Note: the PDK is modified. The flow below ran on IHP SG13G2 with a modified .lib file, in which the cells' delays, pin capacitances and power were randomly rescaled. The results are therefore not those of the original IHP SG13G2. The other PDK files (.lef, .gds, wire RC) are unchanged.

`config.mk`:
```
export PLATFORM = ihp-sg13g2
export DESIGN_NAME = onehot_scan_encoder
export DESIGN_NICKNAME = d
export VERILOG_FILES = /design/src/rtl/onehot_scan_encoder.sv
export SDC_FILE = /design/constraint.sdc
export NUM_CORES = 1
export LEC_CHECK = 0
export BUFFER_PORTS_ARGS = -buffer_cell sg13g2_buf_1
export CORE_MARGIN = 20
export CORE_UTILIZATION = 30
export CTS_CLUSTER_SIZE = 5
export DETAILED_ROUTE_END_ITERATION = 16
export LIB_FILES = /design/modified/sg13g2_stdcell_typ_1p20V_25C.lib
export SYNTH_ARGS = -nofsm -noshare
export SYNTH_HDL_FRONTEND = slang
export SYNTH_SLANG_ARGS = --single-unit
```
`constraint.sdc`:
```
create_clock -name clk -period 2.6 [get_ports clk]
set_clock_uncertainty 0.05 [all_clocks]
set_input_delay 0.39 -clock clk [delete_from_list [all_inputs] [get_ports clk]]
set_output_delay 0.39 -clock clk [all_outputs]
set_load 0.03 [all_outputs]
```
`src/rtl/onehot_scan_encoder.sv`:
```
// Latches a WIDTH-bit request vector and emits the index of each set bit, one per handshake.
// Optional macro ONEHOT_SCAN_MSB_FIRST_EN switches emission order to highest index first.
module onehot_scan_encoder #(
  parameter int WIDTH = 8,
  localparam int IDX_W = $clog2(WIDTH)
) (
  input  logic             clk,
  input  logic             rst,
  input  logic             in_valid,
  output logic             in_ready,
  input  logic [WIDTH-1:0] in_vec,
  output logic             out_valid,
  input  logic             out_ready,
  output logic [IDX_W-1:0] out_idx,
  output logic             out_last,
  output logic             zero_err,
  output logic [IDX_W:0]   pend_cnt
);

  typedef enum logic [0:0] {
    IDLE = 1'b0,
    SCAN = 1'b1
  } state_t;

  state_t           state_r;
  state_t           state_nxt_s;
  logic [WIDTH-1:0] pend_r;
  logic [WIDTH-1:0] pend_nxt_s;
  logic             zero_err_r;
  logic             zero_nxt_s;
  logic [IDX_W-1:0] sel_idx_s;
  logic [IDX_W:0]   cnt_s;
  logic [WIDTH-1:0] sel_mask_s;

`ifdef ONEHOT_SCAN_MSB_FIRST_EN
  function automatic logic [IDX_W-1:0] pick_index(input logic [WIDTH-1:0] v);
    logic [IDX_W-1:0] r;
    r = {IDX_W{1'b0}};
    for (int i = 0; i < WIDTH; i++) begin
      if (v[i]) begin
        r = IDX_W'(i);
      end else begin
        r = r;
      end
    end
    return r;
  endfunction
`else
  function automatic logic [IDX_W-1:0] pick_index(input logic [WIDTH-1:0] v);
    logic [IDX_W-1:0] r;
    r = {IDX_W{1'b0}};
    for (int i = WIDTH - 1; i >= 0; i--) begin
      if (v[i]) begin
        r = IDX_W'(i);
      end else begin
        r = r;
      end
    end
    return r;
  endfunction
`endif

  function automatic logic [IDX_W:0] popcount(input logic [WIDTH-1:0] v);
    logic [IDX_W:0] c;
    c = {(IDX_W+1){1'b0}};
    for (int i = 0; i < WIDTH; i++) begin
      c = c + {{IDX_W{1'b0}}, v[i]};
    end
    return c;
  endfunction

  // Index selection and population count from the registered pending set only
  always_comb begin
    sel_idx_s  = pick_index(pend_r);
    cnt_s      = popcount(pend_r);
    sel_mask_s = {{(WIDTH-1){1'b0}}, 1'b1} << sel_idx_s;
  end

  // Next-state, next pending set and zero-vector flag
  always_comb begin
    state_nxt_s = state_r;
    pend_nxt_s  = pend_r;
    zero_nxt_s  = 1'b0;
    case (state_r)
      IDLE: begin
        if (in_valid) begin
          if (in_vec != {WIDTH{1'b0}}) begin
            pend_nxt_s  = in_vec;
            state_nxt_s = SCAN;
          end else begin
            zero_nxt_s  = 1'b1;
          end
        end else begin
          state_nxt_s = IDLE;
        end
      end
      SCAN: begin
        if (out_ready) begin
          pend_nxt_s = pend_r & ~sel_mask_s;
          if (cnt_s == {{IDX_W{1'b0}}, 1'b1}) begin
            state_nxt_s = IDLE;
          end else begin
            state_nxt_s = SCAN;
          end
        end else begin
          state_nxt_s = SCAN;
        end
      end
      default: begin
        state_nxt_s = IDLE;
        pend_nxt_s  = {WIDTH{1'b0}};
      end
    endcase
  end

  // State, pending set and error pulse registers
  always_ff @(posedge clk or posedge rst) begin
    if (rst) begin
      state_r    <= IDLE;
      pend_r     <= {WIDTH{1'b0}};
      zero_err_r <= 1'b0;
    end else begin
      state_r    <= state_nxt_s;
      pend_r     <= pend_nxt_s;
      zero_err_r <= zero_nxt_s;
    end
  end

  // Output decode; IDLE forces the index fields to their reset values
  always_comb begin
    in_ready  = 1'b1;
    out_valid = 1'b0;
    out_idx   = {IDX_W{1'b0}};
    out_last  = 1'b0;
    pend_cnt  = {(IDX_W+1){1'b0}};
    zero_err  = zero_err_r;
    if (state_r == SCAN) begin
      in_ready  = 1'b0;
      out_valid = 1'b1;
      out_idx   = sel_idx_s;
      out_last  = (cnt_s == {{IDX_W{1'b0}}, 1'b1});
      pend_cnt  = cnt_s;
    end else begin
      in_ready  = 1'b1;
      out_valid = 1'b0;
    end
  end

endmodule

```
`ihp-sg13g2_excerpts/config.mk`:
```
# Some lines of ihp-sg13g2/config.mk
# A value set with ?= is a default, which the design's own settings replace.
export DONT_USE_CELLS += \
sg13g2_lgcp_1 \
sg13g2_sighold \
sg13g2_slgcp_1 \
sg13g2_dfrbp_2
export IO_PLACER_V ?= Metal2
export IO_PLACER_H ?= Metal3
export CORE_MARGIN ?= 17.5
export PLACE_DENSITY ?= 0.65
export MIN_ROUTING_LAYER    ?= Metal2
export MAX_ROUTING_LAYER    ?= Metal5
```
`ihp-sg13g2_excerpts/tech.lef`:
```
# Some lines of ihp-sg13g2/lef/sg13g2_tech.lef
LAYER Metal2
  TYPE ROUTING ;
  DIRECTION VERTICAL ;
  PITCH 0.48 ;
  WIDTH 0.20 ;
END Metal2
LAYER Metal3
  TYPE ROUTING ;
  DIRECTION HORIZONTAL ;
  PITCH 0.42 ;
  WIDTH 0.20 ;
END Metal3
LAYER Metal4
  TYPE ROUTING ;
  DIRECTION VERTICAL ;
  PITCH 0.48 ;
  WIDTH 0.20 ;
END Metal4
LAYER Metal5
  TYPE ROUTING ;
  DIRECTION HORIZONTAL ;
  PITCH 0.42 ;
  WIDTH 0.20 ;
END Metal5
# Some lines of ihp-sg13g2/lef/sg13g2_stdcell.lef
SITE CoreSite
  CLASS CORE ;
  SIZE 0.48 BY 3.78 ;
END CoreSite
```
`ihp-sg13g2_excerpts/setRC.tcl`:
```
# Some lines of ihp-sg13g2/setRC.tcl
# kohm/um and pF/um, for estimates until the routed wires are extracted.
set_layer_rc -layer Metal2 -resistance 2.53519E-03 -capacitance 1.69121E-04
set_layer_rc -layer Metal3 -resistance 1.54329E-03 -capacitance 1.82832E-04
set_layer_rc -layer Metal4 -resistance 6.31424E-04 -capacitance 1.66454E-04
set_layer_rc -layer Metal5 -resistance 6.84051E-04 -capacitance 8.57431E-05
set_wire_rc -signal -resistance 2.07259E-03 -capacitance 1.73072E-04
set_wire_rc -clock -resistance 2.48603E-03 -capacitance 1.44812E-04
```
`ihp-sg13g2_excerpts/modified/cells.lib`:
```
/* Modified .lib (not the original IHP SG13G2 values) */
/* An excerpt, not the whole library; the values are the modified ones that the flow read. Cells:
   for some kinds of gate, the type with the most instances after synthesis of run 1. It also covers
   part of the worst setup path after synthesis of run 1. Delay tables are given for some arcs of
   that path, cut to the rows and columns near its slews and loads. Where several tables fit an
   arc's edges, the slowest sets its delay; tables that set no delay on this path are left out. The
   other tables are samples, cut to their first index points. Other cells, attributes and tables are
   omitted. */
/* /design/modified/sg13g2_stdcell_typ_1p20V_25C.lib (modified) */
library (sg13g2_stdcell_typ_1p20V_25C) {
  delay_model : table_lookup;
  capacitive_load_unit (1,pf);
  leakage_power_unit : "1pW";
  time_unit : "1ns";
  voltage_unit : "1V";
  input_threshold_pct_fall : 50;
  input_threshold_pct_rise : 50;
  nom_voltage : 1.2;
  output_threshold_pct_fall : 50;
  output_threshold_pct_rise : 50;
  slew_lower_threshold_pct_fall : 20;
  slew_lower_threshold_pct_rise : 20;
  slew_upper_threshold_pct_fall : 80;
  slew_upper_threshold_pct_rise : 80;
  power_lut_template (POWER_7x7ds1) {
    variable_1 : input_transition_time;
    variable_2 : total_output_net_capacitance;
  }
  lu_table_template (TIMING_DELAY_7x7ds1) {
    variable_1 : input_net_transition;
    variable_2 : total_output_net_capacitance;
  }
  power_lut_template (passive_POWER_7x1ds1) {
    variable_1 : input_transition_time;
  }
  cell (sg13g2_a21oi_1) {
    area : 9.072;
    cell_leakage_power : 169.426;
    pin (Y) {
      direction : "output";
      function : "!((A1*A2)+B1)";
      timing () {
        related_pin : "A1";
        timing_sense : negative_unate;
        timing_type : combinational;
        cell_rise (TIMING_DELAY_7x7ds1) {
          index_1 ("0.0186, 0.0966, 0.174");
          index_2 ("0.001, 0.0234, 0.039");
          values ( \
            "0.0591069, 0.225166, 0.338607", \
            "0.0915362, 0.266064, 0.38004", \
            "0.109288, 0.30045, 0.415876" \
          );
        }
      }
      internal_power () {
        related_pin : "B1";
        rise_power (POWER_7x7ds1) {
          index_1 ("0.0186, 0.0966");
          index_2 ("0.001, 0.0234, 0.039");
          values ( \
            "0.00165358, 0.00198351, 0.00195307", \
            "0.00160976, 0.00180001, 0.00183542" \
          );
        }
      }
    }
    pin (A1) {
      direction : "input";
      capacitance : 0.0036167;
    }
    pin (A2) {
      direction : "input";
      capacitance : 0.00365939;
    }
    pin (B1) {
      direction : "input";
      capacitance : 0.00345395;
    }
  }
  cell (sg13g2_and3_1) {
    area : 12.7008;
    cell_leakage_power : 283.058;
    pin (X) {
      direction : "output";
      function : "(A*B*C)";
      timing () {
        related_pin : "C";
        timing_sense : positive_unate;
        timing_type : combinational;
        cell_rise (TIMING_DELAY_7x7ds1) {
          index_1 ("0.0186, 0.0966, 0.174");
          index_2 ("0.0234, 0.039");
          values ( \
            "0.222905, 0.278037", \
            "0.260014, 0.315024", \
            "0.28781, 0.343135" \
          );
        }
      }
    }
    pin (A) {
      direction : "input";
      capacitance : 0.00230751;
    }
    pin (B) {
      direction : "input";
      capacitance : 0.00228811;
    }
    pin (C) {
      direction : "input";
      capacitance : 0.00229546;
    }
  }
  cell (sg13g2_buf_1) {
    area : 7.2576;
    cell_leakage_power : 164.372;
    pin (X) {
      direction : "output";
      function : "A";
    }
    pin (A) {
      direction : "input";
      capacitance : 0.00230866;
    }
  }
  cell (sg13g2_buf_16) {
    area : 45.36;
    pin (X) {
      direction : "output";
      function : "A";
      timing () {
        related_pin : "A";
        timing_sense : positive_unate;
        timing_type : combinational;
        cell_rise (TIMING_DELAY_7x7ds1) {
          index_1 ("0.0186, 0.0966");
          index_2 ("0.001, 0.3744");
          values ( \
            "0.0822753, 0.191015", \
            "0.137607, 0.248101" \
          );
        }
      }
    }
    pin (A) {
      direction : "input";
      capacitance : 0.0173909;
    }
  }
  cell (sg13g2_dfrbpq_1) {
    area : 48.9888;
    cell_leakage_power : 556.462;
    pin (Q) {
      direction : "output";
      function : "IQ";
      timing () {
        related_pin : "CLK";
        timing_sense : non_unate;
        timing_type : rising_edge;
        cell_rise (TIMING_DELAY_7x7ds1) {
          index_1 ("0.0186, 0.0966");
          index_2 ("0.001, 0.0234");
          values ( \
            "0.179759, 0.254789", \
            "0.222965, 0.298657" \
          );
        }
      }
    }
    pin (CLK) {
      direction : "input";
      capacitance : 0.00299125;
      internal_power () {
        rise_power (passive_POWER_7x1ds1) {
          index_1 ("0.0186, 0.0966, 0.174");
          values ( \
            "0.00894791, 0.00863501, 0.00865639" \
          );
        }
      }
    }
    pin (D) {
      direction : "input";
      capacitance : 0.00153319;
    }
    pin (RESET_B) {
      direction : "input";
      capacitance : 0.00549359;
    }
    ff (IQ,IQN) {
      clear : "RESET_B'";
      clocked_on : "CLK";
      next_state : "D";
    }
  }
  cell (sg13g2_inv_1) {
    area : 5.4432;
    cell_leakage_power : 98.915;
    pin (Y) {
      direction : "output";
      function : "!(A)";
      timing () {
        related_pin : "A";
        timing_sense : negative_unate;
        timing_type : combinational;
        cell_rise (TIMING_DELAY_7x7ds1) {
          index_1 ("0.0186, 0.0966, 0.174");
          index_2 ("0.001, 0.0234, 0.039");
          values ( \
            "0.0287906, 0.118856, 0.179392", \
            "0.0557668, 0.178331, 0.241279", \
            "0.069243, 0.225442, 0.295732" \
          );
        }
      }
    }
    pin (A) {
      direction : "input";
      capacitance : 0.00369901;
    }
  }
  cell (sg13g2_mux2_2) {
    area : 19.9584;
    cell_leakage_power : 374.243;
    pin (X) {
      direction : "output";
      function : "(!S*A0)+(S*A1)";
      timing () {
        related_pin : "S";
        timing_sense : negative_unate;
        timing_type : combinational;
        when : "(A0 * !A1)";
        cell_fall (TIMING_DELAY_7x7ds1) {
          index_1 ("0.3294, 0.6408");
          index_2 ("0.001, 0.0468");
          values ( \
            "0.291867, 0.38541", \
            "0.345088, 0.438455" \
          );
        }
      }
    }
    pin (A0) {
      direction : "input";
      capacitance : 0.00377003;
    }
    pin (A1) {
      direction : "input";
      capacitance : 0.00391037;
    }
    pin (S) {
      direction : "input";
      capacitance : 0.00685736;
    }
  }
  cell (sg13g2_nand2_1) {
    area : 7.2576;
    cell_leakage_power : 104.807;
    pin (Y) {
      direction : "output";
      function : "!(A*B)";
      timing () {
        related_pin : "A";
        timing_sense : negative_unate;
        timing_type : combinational;
        cell_rise (TIMING_DELAY_7x7ds1) {
          index_1 ("0.0186, 0.0966");
          index_2 ("0.001, 0.0234");
          values ( \
            "0.0363488, 0.138976", \
            "0.069929, 0.207221" \
          );
        }
      }
    }
    pin (A) {
      direction : "input";
      capacitance : 0.00372285;
    }
    pin (B) {
      direction : "input";
      capacitance : 0.00384177;
    }
  }
  cell (sg13g2_nor2_1) {
    area : 7.2576;
    cell_leakage_power : 116.093;
    pin (Y) {
      direction : "output";
      function : "!(A+B)";
      timing () {
        related_pin : "A";
        timing_sense : negative_unate;
        timing_type : combinational;
        cell_rise (TIMING_DELAY_7x7ds1) {
          index_1 ("0.0186, 0.0966, 0.174");
          index_2 ("0.001, 0.0234, 0.039");
          values ( \
            "0.0457232, 0.18848, 0.286339", \
            "0.0715156, 0.222404, 0.320592", \
            "0.0855301, 0.252004, 0.351444" \
          );
        }
      }
    }
    pin (A) {
      direction : "input";
      capacitance : 0.00389207;
    }
    pin (B) {
      direction : "input";
      capacitance : 0.0037364;
    }
  }
  cell (sg13g2_o21ai_1) {
    area : 9.072;
    cell_leakage_power : 183.628;
    pin (Y) {
      direction : "output";
      function : "!((A1+A2)*B1)";
      timing () {
        related_pin : "A2";
        timing_sense : negative_unate;
        timing_type : combinational;
        cell_rise (TIMING_DELAY_7x7ds1) {
          index_1 ("0.0186, 0.0966");
          index_2 ("0.001, 0.0234");
          values ( \
            "0.0900651, 0.333201", \
            "0.135362, 0.388068" \
          );
        }
      }
      internal_power () {
        related_pin : "B1";
        rise_power (POWER_7x7ds1) {
          index_1 ("0.0186, 0.0966, 0.174");
          index_2 ("0.001, 0.0234");
          values ( \
            "0.00110473, 0.00143974", \
            "0.00100468, 0.00128577", \
            "0.00110141, 0.00119141" \
          );
        }
      }
    }
    pin (A1) {
      direction : "input";
      capacitance : 0.00407958;
    }
    pin (A2) {
      direction : "input";
      capacitance : 0.00404213;
    }
    pin (B1) {
      direction : "input";
      capacitance : 0.00388365;
    }
  }
  cell (sg13g2_or3_1) {
    area : 12.7008;
    cell_leakage_power : 267.011;
    pin (X) {
      direction : "output";
      function : "(A+B+C)";
      timing () {
        related_pin : "A";
        timing_sense : positive_unate;
        timing_type : combinational;
        cell_rise (TIMING_DELAY_7x7ds1) {
          index_1 ("0.0186, 0.0966, 0.174");
          index_2 ("0.001, 0.0234");
          values ( \
            "0.0832778, 0.170534", \
            "0.13602, 0.223785", \
            "0.171878, 0.261052" \
          );
        }
      }
    }
    pin (A) {
      direction : "input";
      capacitance : 0.00295742;
    }
    pin (B) {
      direction : "input";
      capacitance : 0.0028815;
    }
    pin (C) {
      direction : "input";
      capacitance : 0.00273951;
    }
  }
  cell (sg13g2_xnor2_1) {
    area : 14.5152;
    cell_leakage_power : 424.592;
    pin (Y) {
      direction : "output";
      function : "!(A^B)";
      timing () {
        related_pin : "A";
        timing_sense : positive_unate;
        timing_type : combinational;
        when : "B";
        cell_rise (TIMING_DELAY_7x7ds1) {
          index_1 ("0.0186, 0.0966");
          index_2 ("0.001, 0.0234");
          values ( \
            "0.0926145, 0.178947", \
            "0.131966, 0.219549" \
          );
        }
      }
    }
    pin (A) {
      direction : "input";
      capacitance : 0.0053407;
    }
    pin (B) {
      direction : "input";
      capacitance : 0.00483389;
    }
  }
}
```
Results with the modified .lib:
**Word-level counts from Yosys, hierarchy flattened**

Index checks and enable logic that the tools add are counted.

- Bitwise gates (word level): 3
- Add/subtract/negate cells: 7
- Reduce and logical (&&, ||, !) cells: 2
- Eq/ne operators: 4
- Shift operators: 1
- Muxes and demuxes: 25

Operators with widths:

| operator | count |
|---|---|
| 3-bit two-way mux | 9 |
| 8-bit two-way mux | 3 |
| 4-bit by 1-bit adder with 4-bit output | 4 |
| 8-bit case mux with 2 select lines | 1 |
| 1-bit two-way mux | 10 |
| 8-bit AND | 1 |
| 8-bit inverter | 1 |
| 8-bit nonzero test | 1 |
| 1-bit by 3-bit << shifter with 8-bit output, first input constant | 1 |
| 2-bit != test, second input constant | 3 |
| 3-bit by 1-bit adder with 4-bit output | 1 |
| 4-bit by 1-bit == test with 1-bit output, second input constant | 1 |
| 4-bit two-way mux | 1 |
| 2-bit by 1-bit adder with 3-bit output | 1 |
| 3-bit AND reduction | 1 |
| 1-bit by 1-bit adder with 2-bit output | 1 |
| 1-bit case mux with 2 select lines | 1 |
| 1-bit inverter | 1 |

- Bits of input ports: 12
- Bits in registers: 10
- Output and inout port bits: 11
- Word-level logic and storage cells: 45

**Depth between registers and ports, before layout**

Gate-level depths: netlist of run 1.

- Word-level depth: 13
- Gate-level depth with buffers: 7

**Worst setup path after synthesis of run 1**

Ideal clock, no wire load.

- Path type: register to output
- Start: reg pend_r[0]
- End: out out_last
- Arrival: 1.861 ns
- Required time: 2.160 ns
- Cell stages (with the launch flop): 8
- Setup slack: 0.299 ns
- Buffers on the path: 1
- Cell sequence: dfrbpq_1 buf_16 xnor2_1 xnor2_1 xor2_1 mux2_2 o21ai_1 and3_1

- Word-level cells in the longest chain between the ends: 9

Ends and longest elaborated chain:

| what | RTL line | text |
|---|---|---|
| start, declared | 27 | `logic [WIDTH-1:0] pend_r;` |
| start signal, assigned | 120 | `pend_r <= {WIDTH{1'b0}};` |
| start signal, assigned | 124 | `pend_r <= pend_nxt_s;` |
| 1-bit by 1-bit adder with 2-bit output | 67 | `c = c + {{IDX_W{1'b0}}, v[i]};` |
| 2-bit by 1-bit adder with 3-bit output | 67 |  |
| 3-bit by 1-bit adder with 4-bit output | 67 |  |
| 4-bit by 1-bit adder with 4-bit output (4 in series) | 67 |  |
| 4-bit by 1-bit == test with 1-bit output | 141 | `out_last = (cnt_s == {{IDX_W{1'b0}}, 1'b1});` |
| 1-bit two-way mux | 137 | `if (state_r == SCAN) begin` |
| end, declared | 15 | `output logic out_last,` |

No other way between the ends.

**Worst setup path in the final report of run 1**

- Start: reg pend_r[1]
- End: out pend_cnt[3]

- Word-level cells in the longest chain between the ends: 8

Ends and longest elaborated chain:

| what | RTL line | text |
|---|---|---|
| 1-bit by 1-bit adder with 2-bit output | 67 |  |
| 2-bit by 1-bit adder with 3-bit output | 67 |  |
| 3-bit by 1-bit adder with 4-bit output | 67 |  |
| 4-bit by 1-bit adder with 4-bit output (4 in series) | 67 |  |
| 4-bit two-way mux | 137 |  |
| end, declared | 17 | `output logic [IDX_W:0] pend_cnt` |

No other way between the ends.

**Cells and area after synthesis of run 1, for the excerpt's cell types**

Cells by type:

| cell type | count | area (sq um) |
|---|---|---|
| o21ai_1 | 19 | 172.4 |
| a21oi_1 | 14 | 127.0 |
| inv_1 | 12 | 65.3 |
| nor2_1 | 11 | 79.8 |
| dfrbpq_1 | 10 | 489.9 |
| nand2_1 | 9 | 65.3 |
| xnor2_1 | 7 | 101.6 |
| and3_1 | 5 | 63.5 |
| buf_1 | 4 | 29.0 |
| buf_16 | 2 | 90.7 |
| mux2_2 | 1 | 20.0 |
| or3_1 | 1 | 12.7 |
| types not in the excerpt (17) | 34 | 350.1 |
| all cells | 129 | 1667.4 |

**Slew, load and delay along the worst setup path after synthesis of run 1**

Ideal clock, no wire load.

- Path type: register to output
- Launch clock arrival: 0.0000 ns

Arcs:

| cell type | pins | transitions | input slew (ns) | fanout | output load (pF) | cell delay (ns) |
|---|---|---|---|---|---|---|
| dfrbpq_1 | CLK->Q | rise->rise | 0.0000 | 1 | 0.0177 | 0.2252 |
| buf_16 | A->X | rise->rise | 0.0934 | 10 | 0.0363 | 0.1458 |
| xnor2_1 | A->Y | rise->rise | 0.0388 | 1 | 0.0048 | 0.1177 |
| xnor2_1 | B->Y | rise->rise | 0.0925 | 5 | 0.0222 | 0.2631 |
| xor2_1 | A->X | rise->rise | 0.2701 | 6 | 0.0282 | 0.4017 |
| mux2_2 | S->X | rise->fall | 0.3483 | 1 | 0.0038 | 0.3008 |
| o21ai_1 | A2->Y | fall->rise | 0.0488 | 1 | 0.0023 | 0.1224 |
| and3_1 | C->X | rise->rise | 0.1001 | 1 | 0.0300 | 0.2846 |

- Arrival: 1.8613 ns
- Required time: 2.1600 ns
- Setup slack: 0.2987 ns

Results with the modified .lib:
==> run summary, run 1 <==
Fin. max-slew vios - 0
Final hold viol count - 0
Grt ovf - 0
Compound-Gate Fraction of Synth Area - 20.8%
Yosys Warn Count - 1
WP data required - 2.16 ns
Worst hold-check path type - input pin to flop
First-pass GRT wire length - 5.73 mm
Top_reg_cell synth - dfrbpq_1
Critical path class - flop to output pin
Post-DR wirelength/cell - 22.1 um
Largest net degree at the start of global routing - 9
Mapped cell area - 1670 um2
Area grow syn2layout - 8.92%
CP startpoint kind - flop
# rows - 19
CTS Hold Bufs - 0
Vias - 938
Final Cycle Share - 93.0%
CTS tree - done
Register area - 492 um2
Clock Tree Buf Depth - 2
Clock Latency Late Sink - 0.25 ns
H-tree levels - 1
Largest family of logic cells by synthesized area - simple AND/OR/NAND/NOR gates
Worst slew pin tran - 0.500 ns
HP Start - in_vec[3]
Critical path capture point type - output pin
Area after DPL - 1750 um2
Post-synth net total - 141
Total of max-cap violations - 0
Drt total wl - 3.47 mm
Clk pin slew, worst setup/hold paths - 0.06 ns
Multi-input gate area - 962 um2
GPL Wtd Cong - 0.488
Tapcell count - 0
Slew HR - 80.1%
Status - completed
Drt pass-1 iters - 4
Yosys reg bits - 10
Final setup viols - 0
Core area - 5310 um2
CTS Sinks - 10
Critical Path End - pend_cnt[3]
I/O Pins - 23
Fmax - 0.414 GHz
Initial antenna violation count - 0
Max-fanout violation count - 0
Vias in the first global route - 934
Clk Tree Root Cell - buf_4
Initial Util - 31.4%
Final ANT Viol Nets - 0
Post-synthesis mux area share - 2.29%
Synth area leaders - dfrbpq_1, o21ai_1, a21oi_1
Number of DRC markers in iteration 0 - 32
Critical-path maximum fanout - 8
Layout Nets - 171
Num CTS Buffers - 3
Dpl hpwl - 2.83 mm
PortBufs - 22
GRT Util Overall - 3.87%
Register area share after synthesis - 29.4%
Reg2Reg Setup Slack - 0.83 ns
Die Y - 115 um
Vias per inst - 5.97
Worst reg2reg endpoint - state_r
Final hold slack - 0.381 ns
Share of cells above drive strength 1 - 7.01%
DRC violations left - 0
Chip width - 115 um
Synth top area share - 29.4%
Worst EP arrival - 1.98 ns
Most common cell in the netlist - o21ai_1
Crit path from - pend_r[1]
Design Area, Final - 1820 um2
Mean post-synth cell area - 12.9 um2
Setup_tns - 0 ns
R2R Path Start - pend_r[0]
Xor/xnor share of the synthesized area - 6.96%
Top cell types by occurrence after synthesis - o21ai_1, a21oi_1, inv_1
Gate Count Post-Synth - 129
# fillers - 374
Distinct cells, synth - 29
Reg2Reg Depth - 7
N_diodes - 0
Total Die Area - 13100 um2
RSZ-0062 raised after global routing - no
Synth area leader - dfrbpq_1
Min Tclk post-route - 2.42 ns
Simple-Gate Fraction of Synth Area - 27.6%
-- worst min-delay path by stage --
stage,endpoint,slack (ns),cells past startpoint
3_3_place_gp,pend_r[6],0.46,3
6_report,pend_r[3],0.38,3
4_1_cts,pend_r[2],0.37,3
5_1_grt,pend_r[6],0.37,3
2_1_floorplan,pend_r[3],0.45,3
3_5_place_dp,pend_r[6],0.46,3
-- metrics by stage --
| stage | cells | setup slack, ns | utilization, % |
|---|---|---|---|
| after floorplan | 129 | 0.299 | - |
| after global placement | 152 | 0.300 | 32.9 |
| after detailed placement | 152 | 0.274 | 32.9 |
| after CTS | 157 | 0.0742 | 34.1 |
| after global routing | 157 | 0.0300 | 34.2 |
| final | 157 | 0.182 | 34.2 |
-- critical path, cell delays in order (launching register included) --
cell and delay (ns):
dfrbpq_1 0.23, buf_1 0.25, a21o_1 0.23, nand4_1 0.25
and2_1 0.20, nor3_1 0.17, and2_1 0.16, buf_1 0.22
-- what timing repair did --
item | CTS | global route
gates resized for setup | 0 | 4
endpoints found under the setup margin | 1 | 3
setup buffers | 2 | 0
pin swaps | 1 | 0
-- cell families (layout without fill, tap and decap cells) --
logic type	after synthesis	in the layout
flops	10	10
mux	2	2
compound gates	37	37
simple gates	51	51
xor+xnor	8	8
buf+inv	21	49
-- cell usage in the layout, fill, tap and decap left out --
| cell | synthesis | layout |
|---|---|---|
| nand2_1 | 9 | 9 |
| nor4_1 | 2 | 2 |
| nand3b_1 | 1 | 1 |
| buf_1 | 4 | 29 |
| nand4_1 | 2 | 2 |
| buf_2 | 1 | 4 |
| nand3_1 | 3 | 3 |
| dfrbpq_2 | 0 | 1 |
| xnor2_1 | 7 | 7 |
| nand2b_1 | 2 | 2 |
| xor2_1 | 1 | 1 |
| or2_2 | 1 | 1 |
| and2_1 | 4 | 4 |
| and3_1 | 5 | 5 |
| mux2_1 | 1 | 1 |
| dfrbpq_1 | 10 | 9 |
| o21ai_1 | 19 | 19 |
| nor2_1 | 11 | 11 |
| or3_1 | 1 | 1 |
| a21o_1 | 2 | 2 |
| buf_4 | 1 | 3 |
| a22oi_1 | 2 | 2 |
| inv_1 | 12 | 12 |
| nor3_1 | 5 | 5 |
| inv_2 | 1 | 1 |
| nor2b_1 | 4 | 4 |
| a21oi_1 | 14 | 14 |
| mux2_2 | 1 | 1 |
| or2_1 | 1 | 1 |
-- metal layers --
| layer | global-route usage (%) | part of all wire [%] | up-vias | wire length [um] |
|---|---|---|---|---|
| Metal1 | - | - | 501 | - |
| Metal2 | 9.48 | 53 | 425 | 1850 |
| Metal3 | 6.37 | 46 | 12 | 1600 |
| Metal4 | 0 | 0.69 | 0 | 24 |
| Metal5 | 0 | 0 | - | 0 |
-- flip-flops by register name, summed over array words and instances (netlist names) --
register,flops
state_r,1
zero_err,1
pend_r,8
-- cell type report --
class | count | share of cell area (%)
Sequential cell | 10 | 27.1
Timing Repair Buffer | 33 | 13.6
Clock buffer | 3 | 2.40
Multi-Input combinational cell | 98 | 52.9
Inverter | 13 | 4.00
Power of run 1 is not shown: default switching activity piles up to over one toggle a cycle in this logic, so the estimate is an artifact.
==> run 2: changes to the inputs <==
--- a/config.mk
+++ b/config.mk
@@ -5,6 +5,7 @@
 export SDC_FILE = /design/constraint.sdc
 export NUM_CORES = 1
 export LEC_CHECK = 0
+export ABC_AREA = 1
 export BUFFER_PORTS_ARGS = -buffer_cell sg13g2_buf_1
 export CORE_MARGIN = 20
 export CORE_UTILIZATION = 30
Results with the modified .lib:
==> run 2 against run 1 <==
The run now ends with setup timing unresolved. First-iteration DRC count is 13% higher. Global-route usage is 0.31 points higher. Synthesized cell count is 8.5% higher. Routed wire length is 2.5% higher. Non-clock buffer count is 33 higher.
==> run summary, run 2 <==
Area grow syn2layout - 38.1%
# rows - 18 (-1)
Vias in the first global route - 1069 (+14%)
Worst EP arrival - 2.61 ns (+0.63 ns)
Final core occ - 45.1% (+11 points)
WP data required - 2.16 ns (about the same)
Core area - 5000 um2 (-5.9%)
Top cell types by occurrence after synthesis - inv_1, nor2_1, nor2_2
Compound-Gate Fraction of Synth Area - 10.5% (-10 points)
Commonest non-fill, non-tap cells in the layout - buf_1, inv_1, nor2_1, nor2_2, a21oi_1
Fin. max-slew vios - 0 (unchanged)
Post-DR wirelength/cell - 17.2 um (-22%)
CTS tree - done
CTS Sinks - 10 (unchanged)
Max-fanout violation count - 0 (unchanged)
Top_reg_cell synth - dfrbpq_1
GPL Wtd Cong - 0.532 (+9.0%)
Xor/xnor share of the synthesized area - 2.67% (-4.3 points)
PortBufs - 22 (unchanged)
Critical-path maximum fanout - 4 (-4)
Yosys reg bits - 10 (unchanged)
Max reg flops - 8 (unchanged)
Number of DRC markers in iteration 0 - 36 (+13%)
First-pass GRT wire length - 6.00 mm (+4.8%)
Largest net degree at the start of global routing - 9 (unchanged)
Status - finished, violations left
Most common cell in the netlist - inv_1
# fillers - 319 (-15%)
Total Die Area - 12900 um2 (-1.3%)
Initial antenna violation count - 0 (unchanged)
Post-synthesis mux area share - 0% (-2.3 points)
Simple-Gate Fraction of Synth Area - 44.2% (+17 points)
Fmax - 0.328 GHz (-21%)
Final Cycle Share - 117% (+24 points)
Initial Util - 32.7% (+1.3 points)
Hold path depth - 3 (unchanged)
Setup_tns - -1.94 ns (-1.94 ns)
Layout Nets - 221 (+29%)
Multi-input gate area - 985 um2 (+2.5%)
Synth top area share - 30.0% (+0.62 points)
Clock Latency Late Sink - 0.26 ns (about the same)
Synth area leader - dfrbpq_1
Drt pass-1 iters - 4 (unchanged)
N_diodes - 0 (unchanged)
Largest family of logic cells by synthesized area - simple AND/OR/NAND/NOR gates
Gate Count Post-Synth - 140 (+8.5%)
Num CTS Buffers - 3 (unchanged)
Final ANT Viol Nets - 0 (unchanged)
Grt ovf - 0 (unchanged)
Min Tclk post-route - 3.05 ns (+0.632 ns)
Dpl hpwl - 3.01 mm (+6.3%)
Design Area, Final - 2260 um2 (+24%)
Worst hold-check path type - input pin to flop
Worst slew pin tran - 0.391 ns (-0.109 ns)
Synth area leaders - dfrbpq_1, nor2_1, inv_1
Critical path capture point type - output pin
Reg2Reg Depth - 25 (+18)
Clk pin slew, worst setup/hold paths - 0.06 ns (about the same)
Commonest non-fill, non-tap cell in the layout - buf_1
CTS Hold Bufs - 0 (unchanged)
Top reg by flops - pend_r
GRT Util Overall - 4.18% (+0.31 points)
Final worst-path setup slack - -0.450 ns (-0.632 ns)
CP startpoint kind - flop
Register area - 499 um2 (+1.5%)
Mapped cell area - 1630 um2 (-2.1%)
Area after DPL - 2060 um2 (+18%)
Clock Tree Buf Depth - 2 (unchanged)
Tapcell count - 0 (unchanged)
Distinct cells, synth - 20 (-31%)
H-tree levels - 1 (unchanged)
Share of cells above drive strength 1 - 27.1% (+20 points)
Die Y - 114 um (-0.67%)
Post-synth net total - 152 (+7.8%)
Chip width - 114 um (-0.67%)
Total of max-cap violations - 0 (unchanged)
Slew HR - 84.4% (+4.3 points)
Failing checks - setup timing
Register area share after synthesis - 30.0% (+0.62 points)
Clk Tree Root Cell - buf_4
Vias - 996 (+6.2%)
Final setup viols - 5 (+5)
RSZ-0062 raised after global routing - yes
DRC violations left - 0 (unchanged)
Critical path class - flop to output pin
Mean post-synth cell area - 11.7 um2 (-9.8%)
Final hold viol count - 0 (unchanged)
Vias per inst - 4.81 (-19%)
I/O Pins - 23 (unchanged)
Drt total wl - 3.56 mm (+2.5%)
Yosys Warn Count - 1 (unchanged)
## run 2: per-layer routing
metal	global-route usage [%]	vias up	routed length, um
Metal1	-	580	-
Metal2	10.3	402	1820
Metal3	6.87	14	1680
Metal4	0	0	58
Metal5	0	-	0
## run 2: worst paths after layout
path | endpoint | slack [ns] | startpoint
hold reg to reg | pend_r[1] | 0.47 | pend_r[1]
hold / removal | zero_err | 0.34 | in_valid
setup / recovery | pend_cnt[3] | -0.45 | pend_r[7]
min in group asynchronous | pend_r[7] | 0.52 | rst
setup reg to reg | state_r | 0.13 | pend_r[7]
max in group asynchronous | zero_err | 1.61 | rst
## run 2: worst max-delay path, stage by stage, from the launching register on
cell,delay [ns]
dfrbpq_2,0.27
inv_4,0.06
nor2_2,0.05
nor2b_1,0.05
nor2b_2,0.07
nor2b_2,0.05
nor2b_2,0.08
nor2b_2,0.06
nor3_2,0.15
nor2_2,0.07
nor2_2,0.11
nor2_2,0.06
nor2_2,0.10
nor2_2,0.07
xnor2_1,0.14
nand2_2,0.12
a21oi_2,0.15
xnor2_1,0.20
nor3_2,0.15
nor2b_2,0.17
buf_8,0.16
## run 2: cell families (layout without fill, tap and decap cells)
group	after synthesis	count (layout)
xor gates and xnor gates	3	3
DFF	10	10
buffers and inverters	35	102
and+or+nand+nor	75	75
AOI/OAI and AO/OA	17	17
## run 2: stage by stage
stage | setup WS [ns] | hold slack (ns) | std cells
finish | -0.450 | 0.345 | 207
global route | -0.689 | 0.357 | 207
CTS | -0.443 | 0.336 | 205
detailed placement | -0.268 | 0.451 | 196
global placement | -0.180 | 0.459 | 196
floorplan | -0.104 | 0.341 | 140
## run 2: final cells by class
type                    count  share of cell area (%)
flip-flops and latches     10                    22.1
multi-input cells          95                    43.7
clock buffers               3                    1.93
inverters                  33                    8.61
repair buffers             66                    23.7
## run 2: repair_timing
action	CTS	global route
resized for setup	19	3
setup endpoints to repair	5	6
cloned	0	0
setup buffers	6	2
pin swaps	3	2
Power of run 2 is left out for the same reason.
